$ cat src/rtl/dma_write_logic.sv
// dma_write_logic: drains a first-word-fall-through FIFO into memory through an arbitrated bus, one word per granted cycle.
module dma_write_logic #(
    parameter int ADDR_STEP = 4
) (
    input  logic        clk,
    input  logic        reset,
    input  logic [31:0] ctrl_sig_reg,
    input  logic [31:0] addr_reg,
    input  logic [31:0] count_reg,
    output logic        mem_request,
    input  logic        mem_grant,
    output logic [31:0] mem_addr,
    output logic        tx_enable,
    output logic [31:0] mem_wr_data,
    input  logic        empty,
    output logic        rd_enable,
    input  logic [31:0] rd_data,
    output logic        tx_done,
    output logic [31:0] words_left
);
    typedef enum logic [1:0] {IDLE, BUS_REQ, WRITE_DATA, DONE} state_t;
    state_t      state;
    logic [31:0] cur_addr;
    logic [31:0] cur_count;
    logic        armed;
    logic        run;
    logic        start;
    logic        xfer;
    assign run   = ctrl_sig_reg[0] & ctrl_sig_reg[1];
    // armed gives edge semantics to a level-held dma_active
    assign start = state == IDLE && run && armed;
    assign xfer  = state == WRITE_DATA && run && mem_grant && !empty;
    assign mem_request = state == BUS_REQ || state == WRITE_DATA;
    assign mem_addr    = state == WRITE_DATA ? cur_addr : '0;
    assign tx_enable   = xfer;
    assign rd_enable   = xfer;
    assign mem_wr_data = xfer ? rd_data : '0;
    assign words_left  = cur_count;
    always_ff @(posedge clk or posedge reset) begin
        if (reset) begin
            state     <= IDLE;
            cur_addr  <= '0;
            cur_count <= '0;
            tx_done   <= 1'b0;
            armed     <= 1'b0;
        end else begin
            armed <= start ? 1'b0 : (!ctrl_sig_reg[0] ? 1'b1 : armed);
            case (state)
                IDLE: if (start) begin
                    cur_addr  <= addr_reg;
                    cur_count <= count_reg;
                    tx_done   <= 1'b0;
                    state     <= count_reg == '0 ? DONE : BUS_REQ;
                end
                BUS_REQ: state <= !run ? IDLE : (mem_grant ? WRITE_DATA : BUS_REQ);
                WRITE_DATA: begin
                    if (!run) state <= IDLE;
                    else if (!mem_grant) state <= BUS_REQ;
                    else if (xfer) begin
                        cur_count <= cur_count - 32'd1;
                        cur_addr  <= cur_addr + (ctrl_sig_reg[2] ? 32'(ADDR_STEP) : 32'd0);
                        if (cur_count == 32'd1) state <= DONE;
                    end
                end
                DONE: begin
                    tx_done <= 1'b1;
                    state   <= IDLE;
                end
            endcase
        end
    end
endmodule

$ cat config.mk
export PLATFORM = asap7
export DESIGN_NAME = dma_write_logic
export DESIGN_NICKNAME = d
export VERILOG_FILES = /design/src/rtl/dma_write_logic.sv
export SDC_FILE = /design/constraint.sdc
export NUM_CORES = 1
export LEC_CHECK = 0
export BUFFER_PORTS_ARGS = -buffer_cell BUFx2_ASAP7_75t_R
export CORE_MARGIN = 1
export CORE_UTILIZATION = 42
export CORNER = TC
export DETAILED_ROUTE_END_ITERATION = 10
export PLACE_DENSITY = 0.7
export SLEW_MARGIN = 10
export SYNTH_ARGS = -nofsm -noshare
export SYNTH_HDL_FRONTEND = slang
export SYNTH_SLANG_ARGS = --single-unit
$ cat constraint.sdc
# times in ps, capacitances in fF
create_clock -name clk -period 330 [get_ports clk]
set_input_delay 33 -clock clk [delete_from_list [all_inputs] [get_ports clk]]
set_output_delay 33 -clock clk [all_outputs]
set_load 1 [all_outputs]
==> results of run 1 <==
kinds of logic (layout without fill, tap and decap cells):
family	after synthesis	count (layout)
buffers and inverters	136	373
DFF	68	68
xor gates and xnor gates	1	1
and+or+nand+nor	236	236
other	1	68
AOI/OAI and AO/OA	198	198
routing by layer:
| layer | wire length [µm] | part of all wire (%) | up-vias |
|---|---|---|---|
| M7 | 0 | 0 | - |
| M6 | 0 | 0 | 0 |
| M5 | 162 | 7.1 | 0 |
| M4 | 277 | 12 | 161 |
| M3 | 989 | 43 | 595 |
| M2 | 861 | 38 | 4087 |
| M1 | - | - | 2869 |
area by class of cell:
class	instances	area (µm²)	area share [%]
tie	68	2.97	2.84
sequential	68	25.8	24.6
timing repair buffer	281	22.2	21.2
multi-input combinational	435	45.6	43.5
inverter	77	3.41	3.26
tap	100	2.92	2.78
clock buffer	15	1.82	1.74
power by group:
part	internal (mW)	switching [mW]	total (mW)
logic	0.146	0.149	0.295
clock network	0.100	0.0868	0.187
registers	0.280	0.0570	0.337
total	0.526	0.293	0.819
cell usage in the layout, fill, tap and decap left out, types with 16 or more instances in the layout:
master	synthesis	layout
AND3x1	35	35
INVx1	76	75
NOR2x1	19	19
TIEHIx1	1	68
OR5x1	17	17
BUFx3	8	42
OR4x1	27	27
AOI22x1	36	36
OR3x1	35	35
AND2x2	38	38
DFFASRHQNx1	68	68
AO21x1	52	52
OA21x2	29	29
AND4x1	24	23
OAI21x1	28	28
BUFx2	46	227
NAND2x1	16	16
flip-flops by register name (all words and copies together) (netlist names):
| register | flops |
|---|---|
| armed | 1 |
| cur_addr | 32 |
| state | 2 |
| tx_done | 1 |
| words_left | 32 |
path summary, 6_finish.rpt:
path	start	end	slack, ps	depth (start not counted)
max in group asynchronous	reset	cur_addr[22]$_DFFE_PP0P_	219	5
min in group asynchronous	reset	words_left[7]$_DFFE_PP0P_	14	4
min reg2reg	cur_addr[31]$_DFFE_PP0P_	cur_addr[31]$_DFFE_PP0P_	56	1
min	count_reg[15]	words_left[15]$_DFFE_PP0P_	4	4
max reg2reg	cur_addr[8]$_DFFE_PP0P_	cur_addr[19]$_DFFE_PP0P_	14	6
max	cur_addr[8]$_DFFE_PP0P_	cur_addr[19]$_DFFE_PP0P_	14	6
metrics by stage:
stage	util (%)	setup slack (ps)	total power, mW
after floorplan	-	15.5	0.529
after global placement	54.4	13.1	0.629
after detailed placement	54.4	13.7	0.630
after CTS	56.4	6.68	0.818
after global routing	56.6	1.30	0.848
final	56.6	13.7	0.819
cells in the mapped netlist (24+ instances only):
cell type / instances / area, µm²
AND2x2: 38 / 3.32
AND3x1: 35 / 3.06
AND4x1: 24 / 2.45
AO21x1: 52 / 4.55
AOI22x1: 36 / 5.25
BUFx2: 46 / 3.35
DFFASRHQNx1: 68 / 25.8
INVx1: 76 / 3.32
OA21x2: 29 / 2.96
OAI21x1: 28 / 3.27
OR3x1: 35 / 3.06
OR4x1: 27 / 2.76
worst register-to-register path: cells and delay by family (launching register included):
kind,cells,stage delay [ps]
and+or+nand+nor,3,143
DFF,1,74
AOI/OAI and AO/OA,2,54
buffers and inverters,1,26
what timing repair did:
item                                   4_1_cts  5_1_grt
setup endpoints to repair                   42       40
endpoints found under the hold margin       35        1
gates resized for setup                      4        1
setup buffers                                4        3
hold buffers                                22        1
==> metrics.md, run 1 <==
| Metric | Value |
|---|---|
| ANT nets after route | `0` |
| XOR/XNOR Fraction of Synth Area | `0.202%` |
| Layout area overhead | `31.7%` |
| Vias in the first global route | `6937` |
| Finished Cell Area | `105 µm²` |
| Largest net degree at the start of global routing | `53` |
| Total wire length | `2.29 mm` |
| Number of CTS-inserted buffers | `9` |
| Simple-Gate Fraction of Synth Area | `28.2%` |
| Clock Skew | `4.52 ps` |
| Max-Cap Viols | `0` |
| Critical Path Start Type | `flop` |
| WP data required | `375 ps` |
| Initial DRC count | `230` |
| Vias per Instance | `7.39` |
| Worst path arrival time | `361 ps` |
| Clk Latency, worst-skew pair | `64 ps` |
| Synth unique cells | `34` |
| Max-slew violations | `0` |
| GRT M4 Usage | `3.27%` |
| Worst path bufs/invs | `1` |
| Worst min path class | `in2reg` |
| Diodes inserted | `0` |
| Final Critical Period | `316 ps` |
| Critical-path top delay cell | `DFFASRHQNx1` |
| Status | `finished, final reports clean` |
| Fraction of layout cells with a size suffix above 1 | `41.9%` |
| CP dominant cell by count | `OR5x1` |
| Crit-path cells | `OR4x1 -> OR5x1 -> BUFx6f -> OR5x1 -> OA211x2 -> AOI22x1` |
| Fin nets | `1072` |
| Clk pin slew, worst setup/hold paths | `23 ps` |
| Slew HR | `71.2%` |
| Period utilization | `95.9%` |
| H-Tree Depth | `3` |
| Detailed-route wire length per cell | `2.19 µm` |
| Final hold slack | `3.89 ps` |
| Crit end category | `flop` |
| Largest family of logic cells by synthesized area | `compound AO/OA/AOI/OAI gates` |
| Post-synthesis cell count | `640` |
| Kind of critical path | `reg2reg` |
| Avg Synthesized Cell Area | `0.124 µm²` |
| Setup tns final | `0 ps` |
| M2 usage | `27.3%` |
| Crit path max fanout | `13` |
| Unrepaired setup endpoints after global routing | `false` |
| IO buf count | `202` |
| Placed Area | `101 µm²` |
| Post-synthesis compound-gate area fraction | `28.9%` |
| TritonCTS Sinks | `68` |
| Site Rows | `50` |
| GRT Total Usage | `11.1%` |
| DP HPWL | `1.74 mm` |
| Remaining Overflow, GRT | `0` |
| Seq/Total Area, Yosys | `32.4%` |
| Adder-cell share of the synthesized area | `0%` |
| Pwr/cell area | `7820 nW/µm²` |
| Peak supply drop | `2520 µV` |
| Clock Path Buffers | `2` |
| GR Util M3 | `19.9%` |
| Kind of cell adding the most delay to the critical path | `simple AND/OR/NAND/NOR gates` |
| CP max stage delay | `74 ps` |
| Remaining DRCs | `0` |
| Die area | `248 µm²` |
| Final Wtd Congestion | `0.577` |
| Die Y | `15.8 µm` |
| Flop and latch count out of synthesis | `68` |
| Core ar. | `185 µm²` |
| Fmax | `3160 MHz` |
| DRT Pass-1 Iters | `4` |
| # fillers | `1088` |
| Worst-Margin Slew | `92.2 ps` |
| Ys async rst share | `100%` |
| Leak | `86.5 nW` |
| Post-Synthesis Cell Area | `79.5 µm²` |
| Final setup viols | `0` |
| Dominant synthesized flop cell | `DFFASRHQNx1` |
| Initial Util | `42.9%` |
| Root Buffer | `BUFx4` |
| Ports | `232` |
| Via Count | `7712` |
| Yosys warns | `1` |
| DIE WIDTH | `15.8 µm` |
| First-pass GRT wire length | `3.54 mm` |
| CTS tree | `built` |
| Hold Vio Cnt, Final | `0` |
| Placed insts | `1000` |
| Final Non-Filler Cells | `1044` |
| Grt peak-use layer | `M2` |
Power figures use the tool's default switching activity.
==> run 2, diff against run 1 <==
- CORE_UTILIZATION: 42 -> 52
- CTS_CLUSTER_SIZE: not set -> 10
- PLACE_DENSITY: 0.7 -> 0.83
==> metrics.md, run 2 (synthesis gave the netlist of run 1 again) <==
| Metric | Value |
|---|---|
| Most common cell after layout, fill and taps aside | `BUFx2` |
| Max-Cap Viols | `0 (unchanged)` |
| Unrepaired setup endpoints after global routing | `false` |
| Peak supply drop | `2790 µV (+11%)` |
| Max-slew violations | `0 (unchanged)` |
| Switching share of power | `37.2% (+1.4 points)` |
| WP data required | `374 ps (about the same)` |
| Clock Path Buffers | `2 (unchanged)` |
| TritonCTS Sinks | `68 (unchanged)` |
| Final Critical Period | `325 ps (+8.96 ps)` |
| GR Util M3 | `24.0% (+4.1 points)` |
| Slew HR | `55.2% (-16 points)` |
| Critical Path Start Type | `flop` |
| CTS tree | `built` |
| Diodes inserted | `0 (unchanged)` |
| Clk Latency, worst-skew pair | `64 ps (about the same)` |
| WHS Path Cells | `4 (unchanged)` |
| Initial DRC count | `280 (+22%)` |
| Final Wtd Congestion | `0.595 (+3.2%)` |
| Grt peak-use layer | `M2` |
| Critical-path top delay cell | `OR5x1` |
| Root Buffer | `BUFx4` |
| Worst-Margin Slew | `143 ps (+51.1 ps)` |
| Comb pwr share | `36.6% (+0.6 points)` |
| Worst min path class | `in2reg` |
| CP max stage delay | `77 ps (+3 ps)` |
| H-Tree Depth | `3 (unchanged)` |
| Psw | `0.304 mW (+4.0%)` |
| Pwr/cell area | `7850 nW/µm² (+0.48%)` |
| Worst path arrival time | `369 ps (+8 ps)` |
| Path depth of the worst reg2reg path | `5 (-1)` |
| Final setup viols | `0 (unchanged)` |
| Commonest non-fill, non-tap cells in the layout | `BUFx2 (224), INVx1 (75), DFFASRHQNx1 (68), TIEHIx1 (68), AO21x1 (52)` |
| Leak | `86.0 nW (-0.63%)` |
| Via Count | `7881 (+2.2%)` |
| GRT Total Usage | `12.9% (+1.7 points)` |
| IO buf count | `202 (unchanged)` |
| Clk pin slew, worst setup/hold paths | `25 ps (+2 ps)` |
| Period utilization | `98.6% (+2.7 points)` |
| Setup tns final | `0 ps (unchanged)` |
| Site Rows | `45 (-10%)` |
| DP HPWL | `1.69 mm (-3.0%)` |
| M2 usage | `30.6% (+3.2 points)` |
| # fillers | `856 (-21%)` |
| Die Y | `14.4 µm (-8.8%)` |
| Status | `finished, final reports clean` |
| Detailed-route wire length per cell | `2.16 µm (-1.6%)` |
| Crit end category | `flop` |
| Clock Skew | `4.03 ps (-0.490 ps)` |
| Fin nets | `1069 (-0.28%)` |
| Layout area overhead | `31.0%` |
| DIE WIDTH | `14.4 µm (-8.8%)` |
| Core ar. | `150 µm² (-19%)` |
| Initial Util | `53.1% (+10 points)` |
| Internal | `0.514 mW (-2.3%)` |
| ANT nets after route | `0 (unchanged)` |
| Clk network pwr share | `22.5% (-0.3 points)` |
| Largest net degree at the start of global routing | `36 (-32%)` |
| GRT M4 Usage | `3.65% (+0.38 points)` |
| Fmax | `3070 MHz (-2.8%)` |
| First-pass GRT wire length | `3.48 mm (-1.7%)` |
| Sequential Power Share | `40.9% (-0.3 points)` |
| Ports | `232 (unchanged)` |
| Die area | `206 µm² (-17%)` |
| DRT Pass-1 Iters | `4 (unchanged)` |
| Hold Vio Cnt, Final | `0 (unchanged)` |
| Fraction of layout cells with a size suffix above 1 | `41.7% (-0.23 points)` |
| Crit path max fanout | `10 (-3)` |
| Vias in the first global route | `6996 (+0.85%)` |
| Remaining DRCs | `0 (unchanged)` |
| Total wire length | `2.23 mm (-2.8%)` |
| Crit-path cells | `OR4x1 -> OR5x1 -> OR5x1 -> OA211x2 -> AOI22x1` |
| CP dominant cell by count | `OR5x1` |
| Vias per Instance | `7.64 (+3.4%)` |
| Overall power | `0.818 mW (about the same)` |
| Number of CTS-inserted buffers | `9 (unchanged)` |
| Kind of critical path | `reg2reg` |
| Remaining Overflow, GRT | `0 (unchanged)` |
## run 2: cell count changes in the layout (fill, tap and decap cells not counted), sizes merged
cell  delta
INV      +4
BUF      -6
## run 2: power groups by stage
stage	clock network (mW)	logic (mW)	registers (mW)
final	0.184	0.300	0.334
after CTS	0.185	0.297	0.333
after floorplan	0	0.186	0.344
after detailed placement	0	0.291	0.340
after global routing	0.192	0.314	0.337
after global placement	0	0.289	0.339
## run 2: layer usage
| metal | vias up | routed length, µm |
|---|---|---|
| M1 | 2864 | - |
| M2 | 4122 | 764 |
| M3 | 739 | 1020 |
| M4 | 154 | 311 |
| M5 | 2 | 129 |
| M6 | 0 | 0 |
| M7 | - | 0 |
## run 2: final cells by class
type	count	area, µm²	area share [%]
Clock inverter	4	0.365	0.350
Tie cell	68	2.97	2.86
Clock buffer	12	1.47	1.41
Timing Repair Buffer	278	22.0	21.1
Sequential cell	68	25.8	24.7
Multi-Input combinational cell	435	45.6	43.7
Tap cell	90	2.62	2.52
Inverter	77	3.40	3.26
## run 2: critical path: cells and delay by family, from the launching register on
family           cells  cell delay, ps
AO/OA/AOI/OAI        2              55
flip-flops           1              74
AND/OR/NAND/NOR      3             174
## run 2: final timing paths
check	from	slack, ps	end
max	cur_addr[7]$_DFFE_PP0P_	5	cur_addr[21]$_DFFE_PP0P_
min in group asynchronous	reset	14	words_left[4]$_DFFE_PP0P_
min	addr_reg[7]	4	cur_addr[7]$_DFFE_PP0P_
max reg2reg	cur_addr[7]$_DFFE_PP0P_	5	cur_addr[21]$_DFFE_PP0P_
min reg2reg	cur_addr[31]$_DFFE_PP0P_	60	cur_addr[31]$_DFFE_PP0P_
max in group asynchronous	reset	212	cur_addr[20]$_DFFE_PP0P_
## run 2: stage by stage
stage / hold WS [ps] / cell area [µm²] / instances / setup WS, ps / utilization [%]
after floorplan: 27.2 / 82.4 / 707 / 15.5 / -
after global placement: 48.3 / 100 / 990 / 12.0 / 66.8
after detailed placement: 49.2 / 100 / 990 / 8.85 / 66.8
after CTS: 1.78 / 104 / 1031 / 3.80 / 69.4
after global routing: 1.36 / 104 / 1032 / 0.256 / 69.6
final: 4.03 / 104 / 1032 / 4.69 / 69.6
## run 2: repair_timing
| item | CTS | global route |
|---|---|---|
| hold buffers | 21 | 1 |
| endpoints found under the setup margin | 43 | 40 |
| hold endpoints to repair | 46 | 1 |
| gates resized for setup | 4 | 7 |
| setup buffers | 4 | 0 |
==> run 3, diff against run 2 <==
- ABC_AREA: not set -> 1
- CORE_UTILIZATION: 52 -> 53
==> metrics.md, run 3 <==
| Metric | Value |
|---|---|
| ANT nets after route | `0 (unchanged)` |
| TritonCTS Sinks | `68 (unchanged)` |
| Worst Slack Setup Final | `-12.2 ps (-16.9 ps)` |
| Failing checks | `setup timing` |
| Via Count | `8101 (+2.8%)` |
| Status | `finished, violations left` |
| Psw | `0.740 mW (+140%)` |
| Finished Core Util | `73.9% (+4.3 points)` |
| Overall power | `1.58 mW (+93%)` |
| Crit-path cells | `INVx2 -> NAND2x2 -> OR3x2 -> BUFx3 -> OAI21x1 -> INVx2 -> BUFx6f -> AOI21x1 -> NAND2x1 -> OAI21x1` |
| Leak | `108 nW (+26%)` |
| Remaining DRCs | `0 (unchanged)` |
| Most frequent cell after synthesis | `NOR2x1` |
| Seq/Total Area, Yosys | `29.2% (-3.3 points)` |
| Top post-synthesis cells by count | `NOR2x1 (133), NAND2x1 (102), INVx1 (82), DFFASRHQNx1 (68), AND2x2 (59)` |
| Worst min path class | `in2async` |
| Final Wtd Congestion | `0.579 (-2.8%)` |
| Setup tns final | `-107 ps (-107 ps)` |
| Flop-to-flop setup slack | `-12 ps (-17 ps)` |
| Clock Path Buffers | `2 (unchanged)` |
| Avg Synthesized Cell Area | `0.118 µm² (-5.1%)` |
| Ys async rst share | `100% (unchanged)` |
| Clock Skew | `4.92 ps (+0.882 ps)` |
| Max-slew violations | `0 (unchanged)` |
| Sequential Power Share | `37.4% (-3.5 points)` |
| Post-Synthesis Cell Area | `88.4 µm² (+11%)` |
| Flop and latch count out of synthesis | `68 (unchanged)` |
| Root Buffer | `BUFx4` |
| Die Y | `14.9 µm (+3.8%)` |
| DRT Pass-1 Iters | `4 (unchanged)` |
| Dominant synthesized flop cell | `DFFASRHQNx1` |
| Max-Cap Viols | `0 (unchanged)` |
| Final hold slack | `3.10 ps (-0.926 ps)` |
| Die area | `222 µm² (+7.8%)` |
| Site Rows | `47 (+4.4%)` |
| Clk Latency, worst-skew pair | `63 ps (about the same)` |
| Final Non-Filler Cells | `1164 (+13%)` |
| Core ar. | `163 µm² (+9.0%)` |
| CP endpoint | `words_left[18]$_DFFE_PP0P_` |
| IO buf count | `202 (unchanged)` |
| Worst-Margin Slew | `163 ps (+19.2 ps)` |
| Dpl ws | `18.6 ps (+9.77 ps)` |
| Ports | `232 (unchanged)` |
| Kind of critical path | `reg2reg` |
| CP max stage delay | `71 ps (-7 ps)` |
| WP data required | `374 ps (about the same)` |
| Area contributors post-synth | `DFFASRHQNx1 (29%), NOR2x1 (13%), NAND2x1 (10%), OAI21x1 (6.3%), AND2x2 (5.8%)` |
| CTS tree | `built` |
| Clk network pwr share | `9.0% (-14 points)` |
| Remaining Overflow, GRT | `0 (unchanged)` |
| Vias in the first global route | `7192 (+2.8%)` |
| Placed Area | `109 µm² (+8.9%)` |
| Adder-cell share of the synthesized area | `0% (unchanged)` |
| Initial DRC count | `186 (-34%)` |
| Detailed-route wire length per cell | `2.10 µm (-2.9%)` |
| Slew HR | `49.2% (-6.0 points)` |
| R2r endpoint | `words_left[18]$_DFFE_PP0P_` |
| Vias per Instance | `6.96 (-8.9%)` |
| Clk pin slew, worst setup/hold paths | `21 ps (-4 ps)` |
| XOR/XNOR Fraction of Synth Area | `0.363% (+0.16 points)` |
| Diodes inserted | `0 (unchanged)` |
| GRT Total Usage | `11.8% (-1.1 points)` |
| Period utilization | `104% (+5.1 points)` |
| Path depth of the worst reg2reg path | `10 (+5)` |
| Pwr/cell area | `13100 nW/µm² (+66%)` |
| Largest family of logic cells by synthesized area | `simple AND/OR/NAND/NOR gates` |
| Total wire length | `2.44 mm (+9.6%)` |
| Post-synthesis cell count | `750 (+17%)` |
| Worst path arrival time | `386 ps (+17 ps)` |
| Final Critical Period | `342 ps (+16.9 ps)` |
| Yosys warns | `1 (unchanged)` |
| Reg2reg start | `state[1]$_DFFE_PP0P_` |
| Peak supply drop | `4100 µV (+47%)` |
| # fillers | `772 (-9.8%)` |
| Worst setup path startpoint | `state[1]$_DFFE_PP0P_` |
| DIE WIDTH | `14.9 µm (+3.8%)` |
| H-Tree Depth | `3 (unchanged)` |
| Placed insts | `1099 (+11%)` |
| Fraction of layout cells with a size suffix above 1 | `38.9% (-2.8 points)` |
| Simple-Gate Fraction of Synth Area | `38.1% (+9.8 points)` |
| Crit end category | `flop` |
| Top-area cell type share of the netlist area | `29.2% (-3.3 points)` |
| Fmax | `2920 MHz (-4.9%)` |
| Hold Vio Cnt, Final | `0 (unchanged)` |
| Critical-path top delay cell | `DFFASRHQNx1` |
| Fin nets | `1200 (+12%)` |
| Crit path max fanout | `12 (+2)` |
| Switching share of power | `47.0% (+9.8 points)` |
| Most common cell after layout, fill and taps aside | `BUFx2` |
| Internal | `0.835 mW (+63%)` |
| Finished Cell Area | `121 µm² (+16%)` |
| Unrepaired setup endpoints after global routing | `true` |
| Largest net degree at the start of global routing | `67 (+86%)` |
| Initial Util | `54.2% (+1.0 points)` |
| Number of CTS-inserted buffers | `9 (unchanged)` |
| Layout area overhead | `36.4%` |
| DP HPWL | `1.68 mm (-0.77%)` |
| Synth unique cells | `28 (-18%)` |
| Post-synthesis compound-gate area fraction | `24.3% (-4.5 points)` |
| Commonest non-fill, non-tap cells in the layout | `BUFx2 (193), NOR2x1 (110), NAND2x1 (101), INVx1 (80)` |
| Final setup viols | `34 (+34)` |
| Critical Path Start Type | `flop` |
| Area leader, netlist | `DFFASRHQNx1` |
| First-pass GRT wire length | `3.44 mm (-1.1%)` |
| Comb pwr share | `53.6% (+17 points)` |
run 3: cell families (layout without fill, tap and decap cells):
logic type / Yosys count / count (layout)
simple gates: 364 / 364
compound gates: 188 / 188
buf+inv: 127 / 380
flops: 68 / 68
xor+xnor: 2 / 2
other cells: 1 / 68
run 3: metal layers:
layer	wire (µm)	track usage [%]
M5	152	5.20
M3	1210	23.3
M2	776	26.7
M7	0	0
M6	0	0
M4	297	2.46
run 3: worst min path at each step:
| stage | slack (ps) | from | depth (start not counted) | to |
|---|---|---|---|---|
| after detailed placement | 49 | ctrl_sig_reg[0] | 2 | armed$_DFFE_PP0P_ |
| final | 3 | reset | 2 | cur_addr[22]$_DFFE_PP0P_ |
| after global placement | 49 | ctrl_sig_reg[0] | 2 | armed$_DFFE_PP0P_ |
| after floorplan | 27 | ctrl_sig_reg[0] | 1 | armed$_DFFE_PP0P_ |
| after global routing | 0.6 | count_reg[5] | 4 | words_left[5]$_DFFE_PP0P_ |
| after CTS | 3 | count_reg[5] | 4 | words_left[5]$_DFFE_PP0P_ |
run 3: power groups by stage:
stage                     combinational, mW  clock [mW]  sequential (mW)
after floorplan                       0.635           0            0.550
after global placement                0.790           0            0.576
after detailed placement              0.799           0            0.578
after CTS                             0.814       0.142            0.581
after global routing                  0.883       0.150            0.597
final                                 0.844       0.141            0.589
run 3: final cells by class:
cell class	count	area [µm²]	share of cell area, %
tie	68	2.97	2.47
inverter	85	3.81	3.16
sequential	68	25.8	21.4
multi-input combinational	554	58.2	48.3
tap	94	2.74	2.27
clock buffer	13	1.21	1.00
timing repair buffer	282	25.8	21.4
run 3: what timing repair did:
| action | in CTS | in global routing |
|---|---|---|
| hold buffers | 31 | 0 |
| setup endpoints to repair | 54 | 82 |
| gates cloned | 2 | 7 |
| setup buffers | 1 | 11 |
| pin swaps | 1 | 29 |
| resized for setup | 31 | 112 |
| hold endpoints to repair | 30 | 0 |
run 3: critical path: cells and delay by family, from the launching register on:
family	cells	cell delay [ps]
flip-flops	1	71
AO/OA/AOI/OAI	3	74
buffers and inverters	4	103
AND/OR/NAND/NOR	3	70
